This run uses the IHP SG13G2 PDK with a modified .lib file. The gates' delay, capacitance and power values were changed, so the results differ from those of the original IHP SG13G2. The other PDK files (.lef, .gds, wire RC) are unchanged.

===== src/rtl/bin_to_bcd.sv =====
// bin_to_bcd
//   Sequential 10-bit binary to 3-digit packed BCD converter. It uses
//   double-dabble (add-3 then shift) and processes one binary bit per clock.
//   The registered outputs change only on the done pulse, so the downstream
//   display never sees intermediate values.
//
//   Ports:
//     clk    in   rising-edge clock
//     reset  in   asynchronous, active-high reset
//     start  in   conversion request, sampled only in IDLE
//     bin    in   [9:0] operand, captured on the accepting edge
//     busy   out  high while a conversion is in flight
//     done   out  one-cycle pulse; bcd/ovf update on the same edge
//     bcd    out  [11:8] hundreds, [7:4] tens, [3:0] ones
//     ovf    out  captured operand was > 999; held until the next done
//
//   Build option:
//     BIN2BCD_SAT_EN  when defined, results above 999 saturate to 12'h999.
//                     When undefined, bcd is the value mod 1000.
//   The latency and handshake are identical in both builds.

// Single BCD digit correction: a digit >= 5 would become >= 10 after the
// following doubling, so 3 is added first to make it carry into the next
// nibble.
module bin_to_bcd_digit (
  input  logic [3:0] d_i,
  output logic [3:0] d_o
);
  assign d_o = (d_i >= 4'd5) ? d_i + 4'd3 : d_i;
endmodule

module bin_to_bcd (
  input  logic        clk,
  input  logic        reset,
  input  logic        start,
  input  logic [9:0]  bin,
  output logic        busy,
  output logic        done,
  output logic [11:0] bcd,
  output logic        ovf
);
  localparam int NUM_DIG = 4;

  typedef enum logic [1:0] {IDLE, SHIFT, FIX} state_t;

  state_t                    state_q, state_d;
  logic [3:0]                cnt_q, cnt_d;
  logic [15:0]               scr_q, scr_d;    // thousands/hundreds/tens/ones
  logic [9:0]                sreg_q, sreg_d;  // binary bits still to shift in
  logic [11:0]               bcd_q, bcd_d;
  logic                      ovf_q, ovf_d;
  logic                      done_q, done_d;
  logic [NUM_DIG-1:0][3:0]   adj;

  for (genvar g = 0; g < NUM_DIG; g++) begin : g_dig
    bin_to_bcd_digit u_dig (
      .d_i (scr_q[g*4 +: 4]),
      .d_o (adj[g])
    );
  end

  always_comb begin
    state_d = state_q;
    cnt_d   = cnt_q;
    scr_d   = scr_q;
    sreg_d  = sreg_q;
    bcd_d   = bcd_q;
    ovf_d   = ovf_q;
    done_d  = 1'b0;
    case (state_q)
      IDLE: begin
        if (start) begin
          sreg_d  = bin;
          scr_d   = '0;
          cnt_d   = '0;
          state_d = SHIFT;
        end
      end
      SHIFT: begin
        {scr_d, sreg_d} = {adj, sreg_q} << 1;
        if (cnt_q == 4'd9) state_d = FIX;
        else               cnt_d   = cnt_q + 4'd1;
      end
      FIX: begin
        // A 10-bit value tops out at 1023, so a nonzero thousands digit is
        // the only way to exceed 999.
        ovf_d = (scr_q[15:12] != 4'd0);
`ifdef BIN2BCD_SAT_EN
        bcd_d = (scr_q[15:12] != 4'd0) ? 12'h999 : scr_q[11:0];
`else
        bcd_d = scr_q[11:0];
`endif
        done_d  = 1'b1;
        state_d = IDLE;
      end
      default: state_d = IDLE;
    endcase
  end

  always_ff @(posedge clk or posedge reset) begin
    if (reset) begin
      state_q <= IDLE;
      cnt_q   <= '0;
      scr_q   <= '0;
      sreg_q  <= '0;
      bcd_q   <= '0;
      ovf_q   <= 1'b0;
      done_q  <= 1'b0;
    end else begin
      state_q <= state_d;
      cnt_q   <= cnt_d;
      scr_q   <= scr_d;
      sreg_q  <= sreg_d;
      bcd_q   <= bcd_d;
      ovf_q   <= ovf_d;
      done_q  <= done_d;
    end
  end

  assign busy = (state_q != IDLE);
  assign done = done_q;
  assign bcd  = bcd_q;
  assign ovf  = ovf_q;
endmodule


===== config.mk =====
export PLATFORM = ihp-sg13g2
export DESIGN_NAME = bin_to_bcd
export DESIGN_NICKNAME = d
export VERILOG_FILES = /design/src/rtl/bin_to_bcd.sv
export SDC_FILE = /design/constraint.sdc
export NUM_CORES = 1
export LEC_CHECK = 0
export ABC_AREA = 1
export BUFFER_PORTS_ARGS = -buffer_cell sg13g2_buf_2
export CELL_PAD_IN_SITES_DETAIL_PLACEMENT = 1
export CELL_PAD_IN_SITES_GLOBAL_PLACEMENT = 1
export CORE_UTILIZATION = 25
export CTS_CLUSTER_DIAMETER = 100
export DETAILED_ROUTE_END_ITERATION = 6
export LIB_FILES = /design/modified/sg13g2_stdcell_typ_1p20V_25C.lib
export PLACE_DENSITY = 0.53
export SYNTH_ARGS = -nofsm -noshare
export SYNTH_HDL_FRONTEND = slang
export SYNTH_SLANG_ARGS = --single-unit

===== constraint.sdc =====
create_clock -name clk -period 1.85 [get_ports clk]
set_input_delay 0.0925 -clock clk [delete_from_list [all_inputs] [get_ports clk]]
set_output_delay 0.0925 -clock clk [all_outputs]
set_load 0.01 [all_outputs]

===== ihp-sg13g2_excerpts/config.mk =====
# Some lines of ihp-sg13g2/config.mk
# A value set with ?= is a default, which the design's own settings replace.
export DONT_USE_CELLS += \
sg13g2_lgcp_1 \
sg13g2_sighold \
sg13g2_slgcp_1 \
sg13g2_dfrbp_2
export IO_PLACER_V ?= Metal2
export IO_PLACER_H ?= Metal3
export MIN_ROUTING_LAYER    ?= Metal2
export MAX_ROUTING_LAYER    ?= Metal5

===== ihp-sg13g2_excerpts/tech.lef =====
# Some lines of ihp-sg13g2/lef/sg13g2_tech.lef
LAYER Metal2
  TYPE ROUTING ;
  DIRECTION VERTICAL ;
  PITCH 0.48 ;
  WIDTH 0.20 ;
END Metal2
LAYER Metal3
  TYPE ROUTING ;
  DIRECTION HORIZONTAL ;
  PITCH 0.42 ;
  WIDTH 0.20 ;
END Metal3
LAYER Metal4
  TYPE ROUTING ;
  DIRECTION VERTICAL ;
  PITCH 0.48 ;
  WIDTH 0.20 ;
END Metal4
LAYER Metal5
  TYPE ROUTING ;
  DIRECTION HORIZONTAL ;
  PITCH 0.42 ;
  WIDTH 0.20 ;
END Metal5
# Some lines of ihp-sg13g2/lef/sg13g2_stdcell.lef
SITE CoreSite
  CLASS CORE ;
  SIZE 0.48 BY 3.78 ;
END CoreSite

===== ihp-sg13g2_excerpts/setRC.tcl =====
# Some lines of ihp-sg13g2/setRC.tcl
# Resistance in kohm and capacitance in pF, per um of wire. Final timing uses extracted values instead.
set_layer_rc -layer Metal2 -resistance 2.53519E-03 -capacitance 1.69121E-04
set_layer_rc -layer Metal3 -resistance 1.54329E-03 -capacitance 1.82832E-04
set_layer_rc -layer Metal4 -resistance 6.31424E-04 -capacitance 1.66454E-04
set_layer_rc -layer Metal5 -resistance 6.84051E-04 -capacitance 8.57431E-05
set_wire_rc -signal -resistance 2.07259E-03 -capacitance 1.73072E-04
set_wire_rc -clock -resistance 2.48603E-03 -capacitance 1.44812E-04

===== ihp-sg13g2_excerpts/modified/cells.lib =====
/* Modified .lib (not the original IHP SG13G2 values) */
/* An excerpt, not the whole library; the values are the modified ones that the flow read. Cells:
   for some kinds of gate, the type with the most instances after synthesis of run 1. Some cells of
   the worst setup path after synthesis of run 1 are included. Delay tables are given for some arcs
   of that path, cut to the rows and columns near its slews and loads. Where several tables fit an
   arc's edges, the slowest sets its delay; tables that set no delay on this path are left out. The
   other tables are samples, cut to their first index points. Other cells, attributes and tables are
   omitted. */
/* /design/modified/sg13g2_stdcell_typ_1p20V_25C.lib (modified) */
library (sg13g2_stdcell_typ_1p20V_25C) {
  delay_model : table_lookup;
  capacitive_load_unit (1,pf);
  leakage_power_unit : "1pW";
  time_unit : "1ns";
  voltage_unit : "1V";
  nom_voltage : 1.2;
  power_lut_template (POWER_7x7ds1) {
    variable_1 : input_transition_time;
    variable_2 : total_output_net_capacitance;
  }
  lu_table_template (TIMING_DELAY_7x7ds1) {
    variable_1 : input_net_transition;
    variable_2 : total_output_net_capacitance;
  }
  power_lut_template (passive_POWER_7x1ds1) {
    variable_1 : input_transition_time;
  }
  cell (sg13g2_a21oi_1) {
    area : 9.072;
    cell_leakage_power : 101.885;
    pin (Y) {
      direction : "output";
      function : "!((A1*A2)+B1)";
      max_capacitance : 0.3;
      timing () {
        related_pin : "A1";
        timing_sense : negative_unate;
        timing_type : combinational;
        cell_rise (TIMING_DELAY_7x7ds1) {
          index_1 ("0.0186, 0.0966, 0.174");
          index_2 ("0.001, 0.0234, 0.039");
          values ( \
            "0.0483175, 0.184064, 0.276798", \
            "0.0748272, 0.217497, 0.310668", \
            "0.0893387, 0.245606, 0.339962" \
          );
        }
      }
    }
    pin (A1) {
      direction : "input";
      capacitance : 0.00268239;
    }
    pin (A2) {
      direction : "input";
      capacitance : 0.00271405;
    }
    pin (B1) {
      direction : "input";
      capacitance : 0.00256168;
    }
  }
  cell (sg13g2_buf_8) {
    area : 23.5872;
    cell_leakage_power : 983.62;
    pin (X) {
      direction : "output";
      function : "A";
      max_capacitance : 2.4;
      timing () {
        related_pin : "A";
        timing_sense : positive_unate;
        timing_type : combinational;
        cell_rise (TIMING_DELAY_7x7ds1) {
          index_1 ("0.0186, 0.0966");
          index_2 ("0.001, 0.1872");
          values ( \
            "0.0664858, 0.153166", \
            "0.111477, 0.199557" \
          );
        }
      }
      internal_power () {
        related_pin : "A";
        rise_power (POWER_7x7ds1) {
          index_1 ("0.0186, 0.0966, 0.174");
          index_2 ("0.001, 0.1872, 0.312");
          values ( \
            "0.0225127, 0.0250874, 0.0252176", \
            "0.0220692, 0.0238508, 0.0244669", \
            "0.0223463, 0.0234779, 0.0236186" \
          );
        }
      }
    }
    pin (A) {
      direction : "input";
      capacitance : 0.00753789;
    }
  }
  cell (sg13g2_dfrbpq_1) {
    area : 48.9888;
    cell_leakage_power : 423.728;
    pin (Q) {
      direction : "output";
      function : "IQ";
      max_capacitance : 0.3;
      timing () {
        related_pin : "CLK";
        timing_sense : non_unate;
        timing_type : rising_edge;
        cell_fall (TIMING_DELAY_7x7ds1) {
          index_1 ("0.0186, 0.0966");
          index_2 ("0.001, 0.0234");
          values ( \
            "0.194399, 0.263489", \
            "0.241786, 0.311035" \
          );
        }
      }
    }
    pin (CLK) {
      direction : "input";
      capacitance : 0.00268659;
      internal_power () {
        rise_power (passive_POWER_7x1ds1) {
          index_1 ("0.0186, 0.0966");
          values ( \
            "0.00718042, 0.00692933" \
          );
        }
      }
    }
    pin (D) {
      direction : "input";
      capacitance : 0.00137703;
    }
    pin (RESET_B) {
      direction : "input";
      capacitance : 0.00493406;
    }
    ff (IQ,IQN) {
      clear : "RESET_B'";
      clocked_on : "CLK";
      next_state : "D";
    }
  }
  cell (sg13g2_inv_1) {
    area : 5.4432;
    cell_leakage_power : 74.9738;
    pin (Y) {
      direction : "output";
      function : "!(A)";
      max_capacitance : 0.3;
    }
    pin (A) {
      direction : "input";
      capacitance : 0.00217926;
    }
  }
  cell (sg13g2_inv_8) {
    area : 18.144;
    pin (Y) {
      direction : "output";
      function : "!(A)";
      max_capacitance : 2.4;
      timing () {
        related_pin : "A";
        timing_sense : negative_unate;
        timing_type : combinational;
        cell_rise (TIMING_DELAY_7x7ds1) {
          index_1 ("0.0186, 0.0966");
          index_2 ("0.001, 0.1872");
          values ( \
            "0.0194347, 0.100707", \
            "0.035759, 0.151148" \
          );
        }
      }
    }
    pin (A) {
      direction : "input";
      capacitance : 0.0170625;
    }
  }
  cell (sg13g2_nand2_1) {
    area : 7.2576;
    cell_leakage_power : 61.7467;
    pin (Y) {
      direction : "output";
      function : "!(A*B)";
      max_capacitance : 0.3;
      internal_power () {
        related_pin : "B";
        rise_power (POWER_7x7ds1) {
          index_1 ("0.0186, 0.0966");
          index_2 ("0.001, 0.0234, 0.039");
          values ( \
            "0.00107416, 0.00115541, 0.00114182", \
            "0.000990158, 0.00108045, 0.00108331" \
          );
        }
      }
    }
    pin (A) {
      direction : "input";
      capacitance : 0.00210673;
    }
    pin (B) {
      direction : "input";
      capacitance : 0.00217403;
    }
  }
  cell (sg13g2_nand3_1) {
    area : 9.072;
    pin (Y) {
      direction : "output";
      function : "!(A*B*C)";
      max_capacitance : 0.3;
      timing () {
        related_pin : "B";
        timing_sense : negative_unate;
        timing_type : combinational;
        cell_fall (TIMING_DELAY_7x7ds1) {
          index_1 ("0.0186, 0.0966");
          index_2 ("0.001, 0.0234, 0.039");
          values ( \
            "0.05758, 0.203734, 0.304176", \
            "0.085645, 0.24091, 0.341858" \
          );
        }
      }
    }
    pin (A) {
      direction : "input";
      capacitance : 0.00210223;
    }
    pin (B) {
      direction : "input";
      capacitance : 0.00219693;
    }
    pin (C) {
      direction : "input";
      capacitance : 0.00217479;
    }
  }
  cell (sg13g2_nor2_1) {
    area : 7.2576;
    cell_leakage_power : 116.922;
    pin (Y) {
      direction : "output";
      function : "!(A+B)";
      max_capacitance : 0.3;
      timing () {
        related_pin : "A";
        timing_sense : negative_unate;
        timing_type : combinational;
        cell_rise (TIMING_DELAY_7x7ds1) {
          index_1 ("0.0186, 0.0966");
          index_2 ("0.001, 0.0234, 0.039");
          values ( \
            "0.0448843, 0.185021, 0.281085", \
            "0.0702033, 0.218323, 0.314709" \
          );
        }
      }
    }
    pin (A) {
      direction : "input";
      capacitance : 0.00255417;
    }
    pin (B) {
      direction : "input";
      capacitance : 0.00245201;
    }
  }
  cell (sg13g2_o21ai_1) {
    area : 9.072;
    cell_leakage_power : 101.312;
    pin (Y) {
      direction : "output";
      function : "!((A1+A2)*B1)";
      max_capacitance : 0.3;
      timing () {
        related_pin : "B1";
        timing_sense : negative_unate;
        timing_type : combinational;
        when : "(!A1 * A2)";
        cell_rise (TIMING_DELAY_7x7ds1) {
          index_1 ("0.0186, 0.0966");
          index_2 ("0.001, 0.0234, 0.039");
          values ( \
            "0.030143, 0.119442, 0.179574", \
            "0.0574908, 0.169344, 0.230783" \
          );
        }
      }
    }
    pin (A1) {
      direction : "input";
      capacitance : 0.00249495;
    }
    pin (A2) {
      direction : "input";
      capacitance : 0.00247204;
    }
    pin (B1) {
      direction : "input";
      capacitance : 0.00237513;
    }
  }
  cell (sg13g2_xnor2_1) {
    area : 14.5152;
    cell_leakage_power : 288.255;
    pin (Y) {
      direction : "output";
      function : "!(A^B)";
      max_capacitance : 0.3;
      timing () {
        related_pin : "A";
        timing_sense : non_unate;
        timing_type : combinational;
        cell_rise (TIMING_DELAY_7x7ds1) {
          index_1 ("0.0186, 0.0966");
          index_2 ("0.001, 0.0234, 0.039");
          values ( \
            "0.0576599, 0.1976, 0.292928", \
            "0.0868541, 0.231698, 0.327412" \
          );
        }
      }
    }
    pin (A) {
      direction : "input";
      capacitance : 0.00635262;
    }
    pin (B) {
      direction : "input";
      capacitance : 0.00574979;
    }
  }
}

The following results are with the modified .lib, not the original.
Yosys cells after proc, flatten, opt, wreduce, memory -nomap -nowiden. Index checks and enable logic that the tools add are counted.

Add/subtract/negate cells: 5. Magnitude comparators: 4. Equality and inequality tests: 6. Multiplexer cells: 15. Reduce and logical (&&, ||, !) cells: 7.

Operator list (number): $pmux 16 s2 (1); $mux 4 (5); $pmux 10 s2 (1); $ge 4x3->1 const B (4); $mux 16 (1); $add 4x2->4 const B (3); $mux 10 (1); $pmux 4 s2 (1); $ne 2x2->1 const B (3); $add 4x1->4 const B (1); $eq 4x4->1 const B (1); $mux 2 (2); $pmux 2 s2 (1); $reduce_and 2->1 (2); $reduce_bool 2->1 (2); $reduce_bool 4->1 (1); $add 3x2->3 const B (1); $mux 3 (1); $reduce_and 3->1 (1); $eq 2x1->1 const B (1); $eq 2x2->1 const B (1); $logic_not 2->1 (1); $mux 1 (1).

Bits in registers: 46. Input bits: 13. Output and inout bits: 15. Word-level logic and storage cells: 44.

Longest topological paths before layout. Gate-level depths: netlist of run 1.

Depth in word-level cells: 3. Mapped depth: 9. Depth with buffers taken out: 9.

Modules after synthesis. Synthesis of run 1 repeated with hierarchy kept, for this count alone.

Cell total of the unflattened synthesis: 272. Area, all modules: 4339.7 um2.

By module, submodules not included: bin_to_bcd (times used 1, cells each 216, area an instance 3730.1 um2, seq. area each 2253.5 um2); bin_to_bcd_digit (times used 4, cells each 14, area an instance 152.4 um2, seq. area each 0.0 um2).

Worst setup path before layout of run 1. Ideal clock, no wire load.

Path kind: register -> register. From: register state_q[1]. To: register scr_q[7]. Library setup time: 164 ps. Arrival: 689 ps. Data required time: 1686 ps. Slack: 997 ps. Cell stages (with the launch flop): 8. Path buffers: 2. Clock period less this slack: 853 ps. Cell sequence: dfrbpq_1 inv_8 nand2_2 inv_4 buf_8 buf_8 nand3_1 o21ai_1.

Word-level cells in the longest chain between the ends: 3. Elaborated cells on any way between the ends: 6. Classes of those cells: 2 x eq/ne; 1 x mux; 3 x reduce/logical.

RTL lines: start: declaration (RTL line 46) `state_t state_q, state_d;`; start signal: assignment (RTL line 110) `state_q <= state_d;`; $eq 2x1->1 / $logic_not 2->1 (equally long branches) (RTL line 70) `case (state_q)`; $reduce_bool 2->1 (no source line) / $ne 2x2->1 (equally long branches); $reduce_and 2->1 (no source line); end signal: assignment (RTL line 112) `scr_q <= scr_d;`; end: declaration (RTL line 48) `logic [15:0] scr_q, scr_d;`.

Parallel ways exist; a longest one is shown, timed or not. A chain may end at the register's enable or synchronous reset.

Worst setup path after layout of run 1.
From: register state_q[0]. To: register sreg_q[5].

Word-level cells in the longest chain between the ends: 3. Elaborated cells on any way between the ends: 6. Classes of those cells: 2 x eq/ne; 1 x mux; 3 x reduce/logical.

RTL lines: $eq 2x1->1 / $logic_not 2->1 (equally long branches) (RTL line 70); $reduce_bool 2->1 (no source line) / $ne 2x2->1 (equally long branches); $reduce_and 2->1 (no source line); end signal: assignment (RTL line 113) `sreg_q <= sreg_d;`; end: declaration (RTL line 49) `logic [9:0] sreg_q, sreg_d;`.

Parallel ways exist; a longest one is shown, timed or not.

Use of the excerpt's cells after synthesis of run 1.
Instances and area: nand2_1 (number 62, total area 450.0 um2); dfrbpq_1 (number 46, total area 2253.5 um2); inv_1 (number 31, total area 168.7 um2); a21oi_1 (number 20, total area 181.4 um2); o21ai_1 (number 18, total area 163.3 um2); nand3_1 (number 15, total area 136.1 um2); nor2_1 (number 15, total area 108.9 um2); buf_8 (number 8, total area 188.7 um2); xnor2_1 (number 4, total area 58.1 um2); inv_8 (number 1, total area 18.1 um2); other types (10) (number 32, total area 369.8 um2); total (number 252, total area 4096.6 um2).

Worst setup path after synthesis of run 1, arc by arc. Ideal clock, no wire load.

Path kind: register -> register. Clock arrival at the launching flip-flop: 0.0000 ns.

Arcs: dfrbpq_1 (timing arc CLK->Q, edges rise->fall, slew at the input 0.0000 ns, fanout 1, load capacitance 0.0168 pF, arc delay 0.2317 ns); inv_8 (timing arc A->Y, edges fall->rise, slew at the input 0.0752 ns, fanout 5, load capacitance 0.0157 pF, arc delay 0.0396 ns); nand2_2 (timing arc A->Y, edges rise->fall, slew at the input 0.0307 ns, fanout 3, load capacitance 0.0185 pF, arc delay 0.0762 ns); inv_4 (timing arc A->Y, edges fall->rise, slew at the input 0.0768 ns, fanout 2, load capacitance 0.0120 pF, arc delay 0.0452 ns); buf_8 (timing arc A->X, edges rise->rise, slew at the input 0.0360 ns, fanout 10, load capacitance 0.0337 pF, arc delay 0.0918 ns); buf_8 (timing arc A->X, edges rise->rise, slew at the input 0.0368 ns, fanout 10, load capacitance 0.0255 pF, arc delay 0.0884 ns); nand3_1 (timing arc B->Y, edges rise->fall, slew at the input 0.0321 ns, fanout 1, load capacitance 0.0023 pF, arc delay 0.0711 ns); o21ai_1 (timing arc B1->Y, edges fall->rise, slew at the input 0.0576 ns, fanout 1, load capacitance 0.0014 pF, arc delay 0.0455 ns).

Arrival: 0.6895 ns. Data required time: 1.6865 ns. Slack: 0.9970 ns.

The following results are with the modified .lib, not the original.
==> results of run 1 <==
state kept, by name, summed over array words and instances (netlist names):
name,cells
ovf,1
scr_q,16
done,1
bcd,12
state_q,2
cnt_q,4
sreg_q,10
worst paths after layout:
| check | from | end | slack (ns) | cells after the start |
|---|---|---|---|---|
| worst max-delay path | state_q[0] | sreg_q[5] | 0.67 | 5 |
| worst min-delay path | bin[2] | sreg_q[2] | 0.04 | 3 |
| worst max register to register | state_q[0] | sreg_q[5] | 0.67 | 5 |
| worst min register to register | sreg_q[1] | sreg_q[2] | 0.36 | 2 |
| max in group asynchronous | reset | bcd[2] | 1.09 | 4 |
| min in group asynchronous | reset | cnt_q[2] | 0.22 | 2 |
cells in the mapped netlist, types with 4 or more instances:
cell type / n
nand2_1: 62
dfrbpq_1: 46
inv_1: 31
a21oi_1: 20
o21ai_1: 18
nand3_1: 15
nor2_1: 15
a22oi_1: 9
buf_8: 8
nand2_2: 8
inv_2: 5
xnor2_1: 4
metal layers:
| metal | vias up | global-route usage | part of all wire |
|---|---|---|---|
| Metal2 | 765 | 0.0884 | 0.51 |
| Metal4 | 0 | 0 | 0.00043 |
| Metal5 | - | 0 | 0 |
| Metal1 | 943 | - | - |
| Metal3 | 2 | 0.0695 | 0.49 |
cell type report:
class	count	share of cell area
Multi-Input combinational cell	159	0.311
Clock buffer	11	0.0361
Sequential cell	46	0.510
Timing Repair Buffer	47	0.0903
Inverter	38	0.0529
tightest hold or removal path: cells and delay by family:
kind,cells,cell delay (ns)
buffers and inverters,1,0.07
AOI/OAI and AO/OA,2,0.11
power groups by stage:
stage | registers, mW | clock network [mW] | logic [mW]
final | 1.38 | 0.351 | 0.807
after global placement | 1.40 | 0 | 0.814
after global routing | 1.42 | 0.412 | 0.986
after floorplan | 1.39 | 0 | 0.605
after CTS | 1.38 | 0.371 | 0.832
after detailed placement | 1.40 | 0 | 0.825
metrics by stage:
| stage | std cells | instance area [um2] | power [mW] | utilization | hold WS (ns) |
|---|---|---|---|---|---|
| floorplan | 252 | 4100 | 1.99 | - | 0.207 |
| finish | 301 | 4420 | 2.54 | 0.278 | 0.0367 |
| global route | 301 | 4420 | 2.82 | 0.278 | 0.00943 |
| global placement | 289 | 4250 | 2.21 | 0.267 | 0.311 |
| CTS | 300 | 4410 | 2.59 | 0.277 | 0.00513 |
| detailed placement | 289 | 4250 | 2.22 | 0.267 | 0.324 |
cells in the final DEF (no fill, tap or decap), types with 2 or more instances in the layout:
cell,n
nand2_1,62
nand3_1,15
inv_2,5
a22oi_1,9
nor2_1,15
nand2b_1,2
nand2_2,8
a21oi_1,20
nand4_1,2
buf_4,11
dfrbpq_1,46
buf_1,19
inv_1,31
a21oi_2,2
buf_2,27
xnor2_1,4
o21ai_1,18
kinds of logic after synthesis:
family / Yosys count
and+or+nand+nor: 106
AOI/OAI and AO/OA: 49
buffers and inverters: 47
DFF: 46
xor gates and xnor gates: 4
repair_timing:
item	4_1_cts	5_1_grt
setup buffers	0	0
gates resized for setup	0	0
hold buffers	0	1
hold endpoints to repair	0	1
==> results.yml, run 1 <==
outcome:
  status: "completed"
critical_path:
  max_stage_delay_ns: 0.26
  cp_cell_sequence: "o21ai_1 > buf_1 > buf_1 > a21oi_1 > a22oi_1"
  start_kind: "register"
  cp.required_ns: 1.96
  path_max_fanout: 8
  cpMaxStageDelayCell: "dfrbpq_1"
  critPathArrivalTime_ns: 1.29
  crit_family: "buffers and inverters"
  crit_buf_inv: 2
  end_kind: "register"
  crit_path_frequent_cell: "buf_1"
  critPathKind: "register to register"
yosys:
  synth_comb_area_leader: "simple AND/OR/NAND/NOR gates"
  synth_xor_area_frac: 0.0142
  synthTopCellsByArea: "dfrbpq_1 (55%), nand2_1 (11%), buf_8 (4.6%)"
  synth_compound_area_frac: 0.115
  synthCells: 252
  synthFlopType: "dfrbpq_1"
  synth_top_area_cell: "dfrbpq_1"
  synth_mux_area_frac: 0
  syn_nets: 265
  yosysUniqueCellTypes: 20
  postSynthAreaPerCell_um2: 16.3
  synth_seq_cells: 46
  ys_seq_area_frac: 0.550
  yosys.area_share.simple: 0.206
  synth_area_um2: 4100
  synth_top_area_frac: 0.550
  yosysWarnings: 1
worst_hold_path:
  hold_class: "input port to register"
power_and_ir_drop:
  ir_drop_mv: 3.66
  netSwitchingFraction: 0.352
  clkPwrFrac: 0.139
  seqPwrFrac: 0.543
  leakagePower_nw: 543
  p_int_mw: 1.64
  power.density_nw_per_um2: 574
  power_frac_comb: 0.318
  power_switching_uw: 893
sta:
  hold_viol: 0
  clock_skew_ns: 0.00564
  timing.final.crit_share: 0.638
  tightestPinTransition_ns: 0.267
  clock.fmax_mhz: 847
  fin_setup_tns_ns: 0
  finalCriticalPeriod_ns: 1.18
  slew_headroom: 0.893
  setup_violations: 0
  final-max-slew-violation-count: 0
  rsz0062_at_grt: "no"
  drv_fanout: 0
  worst_slack_ns: 0.670
floorplanning:
  core.rowCount: 33
  num_io_pins: 28
  die_y_um: 163
  core-area_um2: 15900
  die_area_um2: 26600
  initial_core_util: 0.257
  die_w_um: 163
  tap_cells: 0
drt:
  drt_drc_violations_left: 0
  wirelength_mm: 6.96
  wl_metal4_um: 3
  final_antenna_net_count: 0
  first_iter_violations: 66
  via_per_inst: 5.68
  vias: 1710
  wl_per_cell_um: 23.1
  wl_metal3_mm: 3.43
  firstDrtPassIters: 4
  metal2_length_mm: 3.52
clocking:
  cts_tree: "done"
  cts_buffers: 9
  cts.path.max_buffers: 2
  clkLatencyLatePin_ns: 0.28
  cts.sinks: 46
  clk_pin_slew_ns: 0.06
  h-tree-depth: 3
  cts_root_buffer: "buf_4"
layout:
  regArea_um2: 2250
  area_delta_synth_final_pct: 7.93
  antenna_cells: 0
  multi_input_area_um2: 1380
  drive_gt1_frac: 0.186
  fillers: 1197
  final_nets: 314
run:
  cap_violations: 0
global_routing:
  antenna_found_initial: 0
  grt_first_pass_wirelength_mm: 11.6
  grt_pass1_vias: 1904
  grtUsageTotal: 0.0391
  grt_max_degree: 9
  overflow: 0
placement:
  dpl.hpwl_mm: 5.16
  port_buffers: 27
  place_congestion: 0.458
  post-place-ws_ns: 0.646
Note: power is estimated with default switching activity, not from simulation.
==> inputs of run 2 (changes only) <==
==> constraint.sdc (replaced) <==
create_clock -name clk -period 1.2 [get_ports clk]
set_input_delay 0.06 -clock clk [delete_from_list [all_inputs] [get_ports clk]]
set_output_delay 0.06 -clock clk [all_outputs]
set_load 0.01 [all_outputs]
The following results are with the modified .lib, not the original.
==> results.yml, run 2 (synthesis results as in run 1) <==
critical_path:
  critPathArrivalTime_ns: 1.17
  r2r-start: "state_q[1]"
  start_kind: "register"
  rrSetupSlack_ns: 0.14
  r2r_cells: 6
  cpMaxStageDelayCell: "dfrbpq_1"
  critPathKind: "register to register"
  cp.required_ns: 1.31
  r2r-end: "scr_q[8]"
  cp_cell_sequence: "inv_8 > nand2_2 > inv_4 > buf_1 > nand3_1 > o21ai_1"
  path_max_fanout: 8
  max_stage_delay_ns: 0.27
  end_kind: "register"
sta:
  setup_violations: 0
  slew_headroom: 0.888
  clock_skew_ns: 0.00273
  rsz0062_at_grt: "no"
  tightestPinTransition_ns: 0.281
  fin_setup_tns_ns: 0
  drv_fanout: 0
  clock.fmax_mhz: 944
  final-max-slew-violation-count: 0
  timing.final.crit_share: 0.882
  hold_viol: 0
  finalCriticalPeriod_ns: 1.06
floorplanning:
  die_w_um: 163
  initial_core_util: 0.257
  core-area_um2: 15900
  tap_cells: 0
  die_y_um: 163
  num_io_pins: 28
  die_area_um2: 26600
  core.rowCount: 33
placement:
  port_buffers: 27
  dpl.hpwl_mm: 5.41
  place_congestion: 0.460
  dpl_cell_area_um2: 4310
layout:
  final_nets: 330
  fin_util: 0.292
  antenna_cells: 0
  drive_gt1_frac: 0.202
  layout_common_cells: "nand2_1 (62), dfrbpq_1 (46), buf_2 (33), inv_1 (30), a21oi_1 (20)"
  fin_area_um2: 4650
  regArea_um2: 2250
  fillers: 1175
  mostFrequentLayoutCell: "nand2_1"
  multi_input_area_um2: 1380
  largest_reg_flops: 16
  regMostFlops: "scr_q"
  area_delta_synth_final_pct: 13.5
global_routing:
  antenna_found_initial: 0
  grtUsageTotal: 0.0410
  overflow: 0
  grt_pass1_vias: 1988
  grt_first_pass_wirelength_mm: 12.1
  grt_max_degree: 9
outcome:
  status: "completed"
clocking:
  h-tree-depth: 3
  cts_tree: "done"
  cts.path.max_buffers: 2
  cts_repair_resize_count: 0
  cts_buffers: 9
  clk_pin_slew_ns: 0.06
  clkLatencyLatePin_ns: 0.28
  cts.sinks: 46
  cts_root_buffer: "buf_4"
worst_hold_path:
  worstHoldStart: "start"
  min_path_cells: 3
  hold_class: "input port to register"
  min_to: "state_q[0]"
drt:
  wirelength_mm: 7.37
  first_iter_violations: 58
  vias: 1780
  via_per_inst: 5.62
  final_antenna_net_count: 0
  firstDrtPassIters: 4
  drt_drc_violations_left: 0
  wl_per_cell_um: 23.3
power_and_ir_drop:
  ir_drop_mv: 5.71
  power.density_nw_per_um2: 849
  leakagePower_nw: 540
run:
  cap_violations: 0
[run 2: through the flow]
step                std cells  hold slack, ns  power [mW]  worst slack [ns]
CTS                       315           0.111        4.01             0.101
detailed placement        294           0.283        3.44             0.116
floorplan                 252           0.175        3.07             0.347
global route              317           0.110        4.38           0.00496
finish                    317           0.127        3.94             0.141
global placement          294           0.283        3.41             0.171
[run 2: worst max-delay path by stage]
stage	start	to	slack, ns	depth (start not counted)
detailed placement	state_q[0]	sreg_q[6]	0.12	4
global placement	state_q[1]	scr_q[8]	0.17	6
CTS	state_q[0]	sreg_q[2]	0.10	4
finish	state_q[1]	scr_q[8]	0.14	6
floorplan	state_q[1]	scr_q[7]	0.35	7
global route	state_q[1]	scr_q[15]	0.005	6
[run 2: metal layers]
metal | track usage | wire (um) | vias up | part of all wire
Metal2 | 0.0963 | 3870 | 804 | 0.52
Metal1 | - | - | 971 | -
Metal4 | 0 | 38 | 0 | 0.0052
Metal3 | 0.0702 | 3460 | 5 | 0.47
Metal5 | 0 | 0 | - | 0
[run 2: cell type report]
| class | count | share of cell area |
|---|---|---|
| sequential | 46 | 0.485 |
| multi-input combinational | 159 | 0.296 |
| clock buffer | 11 | 0.0343 |
| inverter | 38 | 0.0507 |
| timing repair buffer | 63 | 0.134 |
[run 2: worst max-delay path, delay by kind of cell, from the launching register on]
kind                   cells  cell delay [ns]
AOI/OAI and AO/OA          1             0.06
and+or+nand+nor            2             0.24
DFF                        1             0.27
buffers and inverters      3             0.33
[run 2: repair_timing]
| action | in CTS | in global routing |
|---|---|---|
| hold buffers | 10 | 0 |
| hold endpoints to repair | 10 | 0 |
| setup endpoints to repair | 0 | 2 |
| setup buffers | 0 | 2 |
[run 2: where the power goes]
group	internal [mW]	switching [mW]
combinational	0.421	0.856
sequential	1.93	0.204
clock	0.204	0.332
total	2.55	1.39
==> inputs of run 3 (changes only) <==
--- a/config.mk
+++ b/config.mk
@@ -9,11 +9,13 @@
 export BUFFER_PORTS_ARGS = -buffer_cell sg13g2_buf_2
 export CELL_PAD_IN_SITES_DETAIL_PLACEMENT = 1
 export CELL_PAD_IN_SITES_GLOBAL_PLACEMENT = 1
-export CORE_UTILIZATION = 25
+export CORE_MARGIN = 17
+export CORE_UTILIZATION = 46
 export CTS_CLUSTER_DIAMETER = 100
 export DETAILED_ROUTE_END_ITERATION = 6
+export HOLD_SLACK_MARGIN = 0.03
 export LIB_FILES = /design/modified/sg13g2_stdcell_typ_1p20V_25C.lib
-export PLACE_DENSITY = 0.53
+export PLACE_DENSITY = 0.85
 export SYNTH_ARGS = -nofsm -noshare
 export SYNTH_HDL_FRONTEND = slang
 export SYNTH_SLANG_ARGS = --single-unit
The following results are with the modified .lib, not the original.
==> results.yml, run 3 (synthesis results as in run 1) <==
outcome:
  status: "completed"
clocking:
  cts.path.max_buffers: 2
  cts.sinks: 46
  clk_pin_slew_ns: 0.06
  h-tree-depth: 3
  cts_buffers: 9
  clkLatencyLatePin_ns: 0.27
  cts_tree: "done"
  cts_root_buffer: "buf_4"
layout:
  antenna_cells: 0
  mostFrequentLayoutCell: "nand2_1"
  fin_util: 0.544
  fin_area_um2: 4640
  final_nets: 327
  largest_reg_flops: 16
  fillers: 599
  area_delta_synth_final_pct: 13.3
  drive_gt1_frac: 0.207
  layout_common_cells: "nand2_1 (62), dfrbpq_1 (46), buf_2 (33), inv_1 (30), a21oi_1 (20)"
  regMostFlops: "scr_q"
sta:
  hold_viol: 0
  fin_setup_tns_ns: 0
  final-max-slew-violation-count: 0
  rsz0062_at_grt: "no"
  finalCriticalPeriod_ns: 1.08
  setup_violations: 0
  slew_headroom: 0.893
  tightestPinTransition_ns: 0.269
  drv_fanout: 0
  timing.final.crit_share: 0.901
  clock.fmax_mhz: 925
  fin_hold_ws_ns: 0.0709
  clock_skew_ns: 0.00804
drt:
  final_antenna_net_count: 0
  firstDrtPassIters: 4
  drt_drc_violations_left: 0
  vias: 1824
  wirelength_mm: 7.51
  first_iter_violations: 42
  via_per_inst: 5.81
  wl_per_cell_um: 23.9
critical_path:
  end_kind: "register"
  critPathArrivalTime_ns: 1.18
  start_kind: "register"
  cp.required_ns: 1.30
  rrSetupSlack_ns: 0.12
  r2r-end: "sreg_q[4]"
  path_max_fanout: 6
  worstSetupStartpoint: "state_q[1]"
  critPathKind: "register to register"
  crit_end: "sreg_q[4]"
  r2r_cells: 6
  r2r-start: "state_q[1]"
floorplanning:
  core.rowCount: 24
  die_y_um: 128
  tap_cells: 0
  num_io_pins: 28
  core-area_um2: 8530
  initial_core_util: 0.480
  die_w_um: 128
  die_area_um2: 16500
power_and_ir_drop:
  clkPwrFrac: 0.132
  leakagePower_nw: 192
  netSwitchingFraction: 0.365
  p_int_mw: 2.57
  seqPwrFrac: 0.533
  power.density_nw_per_um2: 870
  power_frac_comb: 0.335
  ir_drop_mv: 17.8
  power_switching_mw: 1.47
global_routing:
  overflow: 0
  antenna_found_initial: 0
  grtUsageTotal: 0.0654
  grt_first_pass_wirelength_mm: 11.8
  grt_pass1_vias: 1951
  grt_max_degree: 9
placement:
  dpl.hpwl_mm: 5.25
  dpl_cell_area_um2: 4290
  port_buffers: 27
  place_congestion: 0.473
run:
  cap_violations: 0
worst_hold_path:
  hold_class: "input port to asynchronous set/reset pin"
-- run 3: how the worst min path moves through the flow --
stage	startpoint	endpoint	slack [ns]
global route	reset	cnt_q[1]	0.05
floorplan	bin[0]	sreg_q[0]	0.17
finish	reset	cnt_q[1]	0.07
global placement	bin[0]	sreg_q[0]	0.28
detailed placement	bin[0]	sreg_q[0]	0.28
CTS	reset	cnt_q[0]	0.05
-- run 3: repair_timing --
action / 4_1_cts / 5_1_grt
hold buffers: 10 / 0
setup buffers: 0 / 3
gates resized for setup: 0 / 3
setup endpoints to repair: 0 / 6
hold endpoints to repair: 10 / 0
-- run 3: metal layers --
layer / part of all wire / vias up / track usage / wire [um]
Metal5: 0 / - / 0 / 0
Metal2: 0.56 / 842 / 0.171 / 4230
Metal3: 0.43 / 9 / 0.0987 / 3220
Metal4: 0.0089 / 0 / 0 / 67
Metal1: - / 973 / - / -
-- run 3: layout make-up --
class / count / area [um2] / share of cell area
Inverter: 38 / 236 / 0.0508
Timing Repair Buffer: 60 / 619 / 0.133
Multi-Input combinational cell: 159 / 1380 / 0.296
Clock buffer: 11 / 160 / 0.0344
Sequential cell: 46 / 2250 / 0.485
-- run 3: stage by stage --
stage	setup slack, ns	power [mW]	cells
global route	0.0338	4.42	314
detailed placement	0.122	3.45	290
floorplan	0.347	3.07	252
CTS	0.101	4.01	311
global placement	0.166	3.37	290
finish	0.119	4.04	314
-- run 3: worst max-delay path, stage by stage, from the launching register on --
cell      delay [ns]
dfrbpq_1        0.28
inv_8           0.05
nand2_2         0.07
buf_1           0.12
buf_1           0.18
a21oi_1         0.10
a22oi_1         0.10
-- run 3: power by group through the flow --
stage	logic (mW)	clock network [mW]	registers, mW
6_report	1.35	0.532	2.16
5_1_grt	1.61	0.603	2.21
4_1_cts	1.32	0.539	2.15
3_5_place_dp	1.28	0	2.17
3_3_place_gp	1.22	0	2.14
2_1_floorplan	0.933	0	2.14
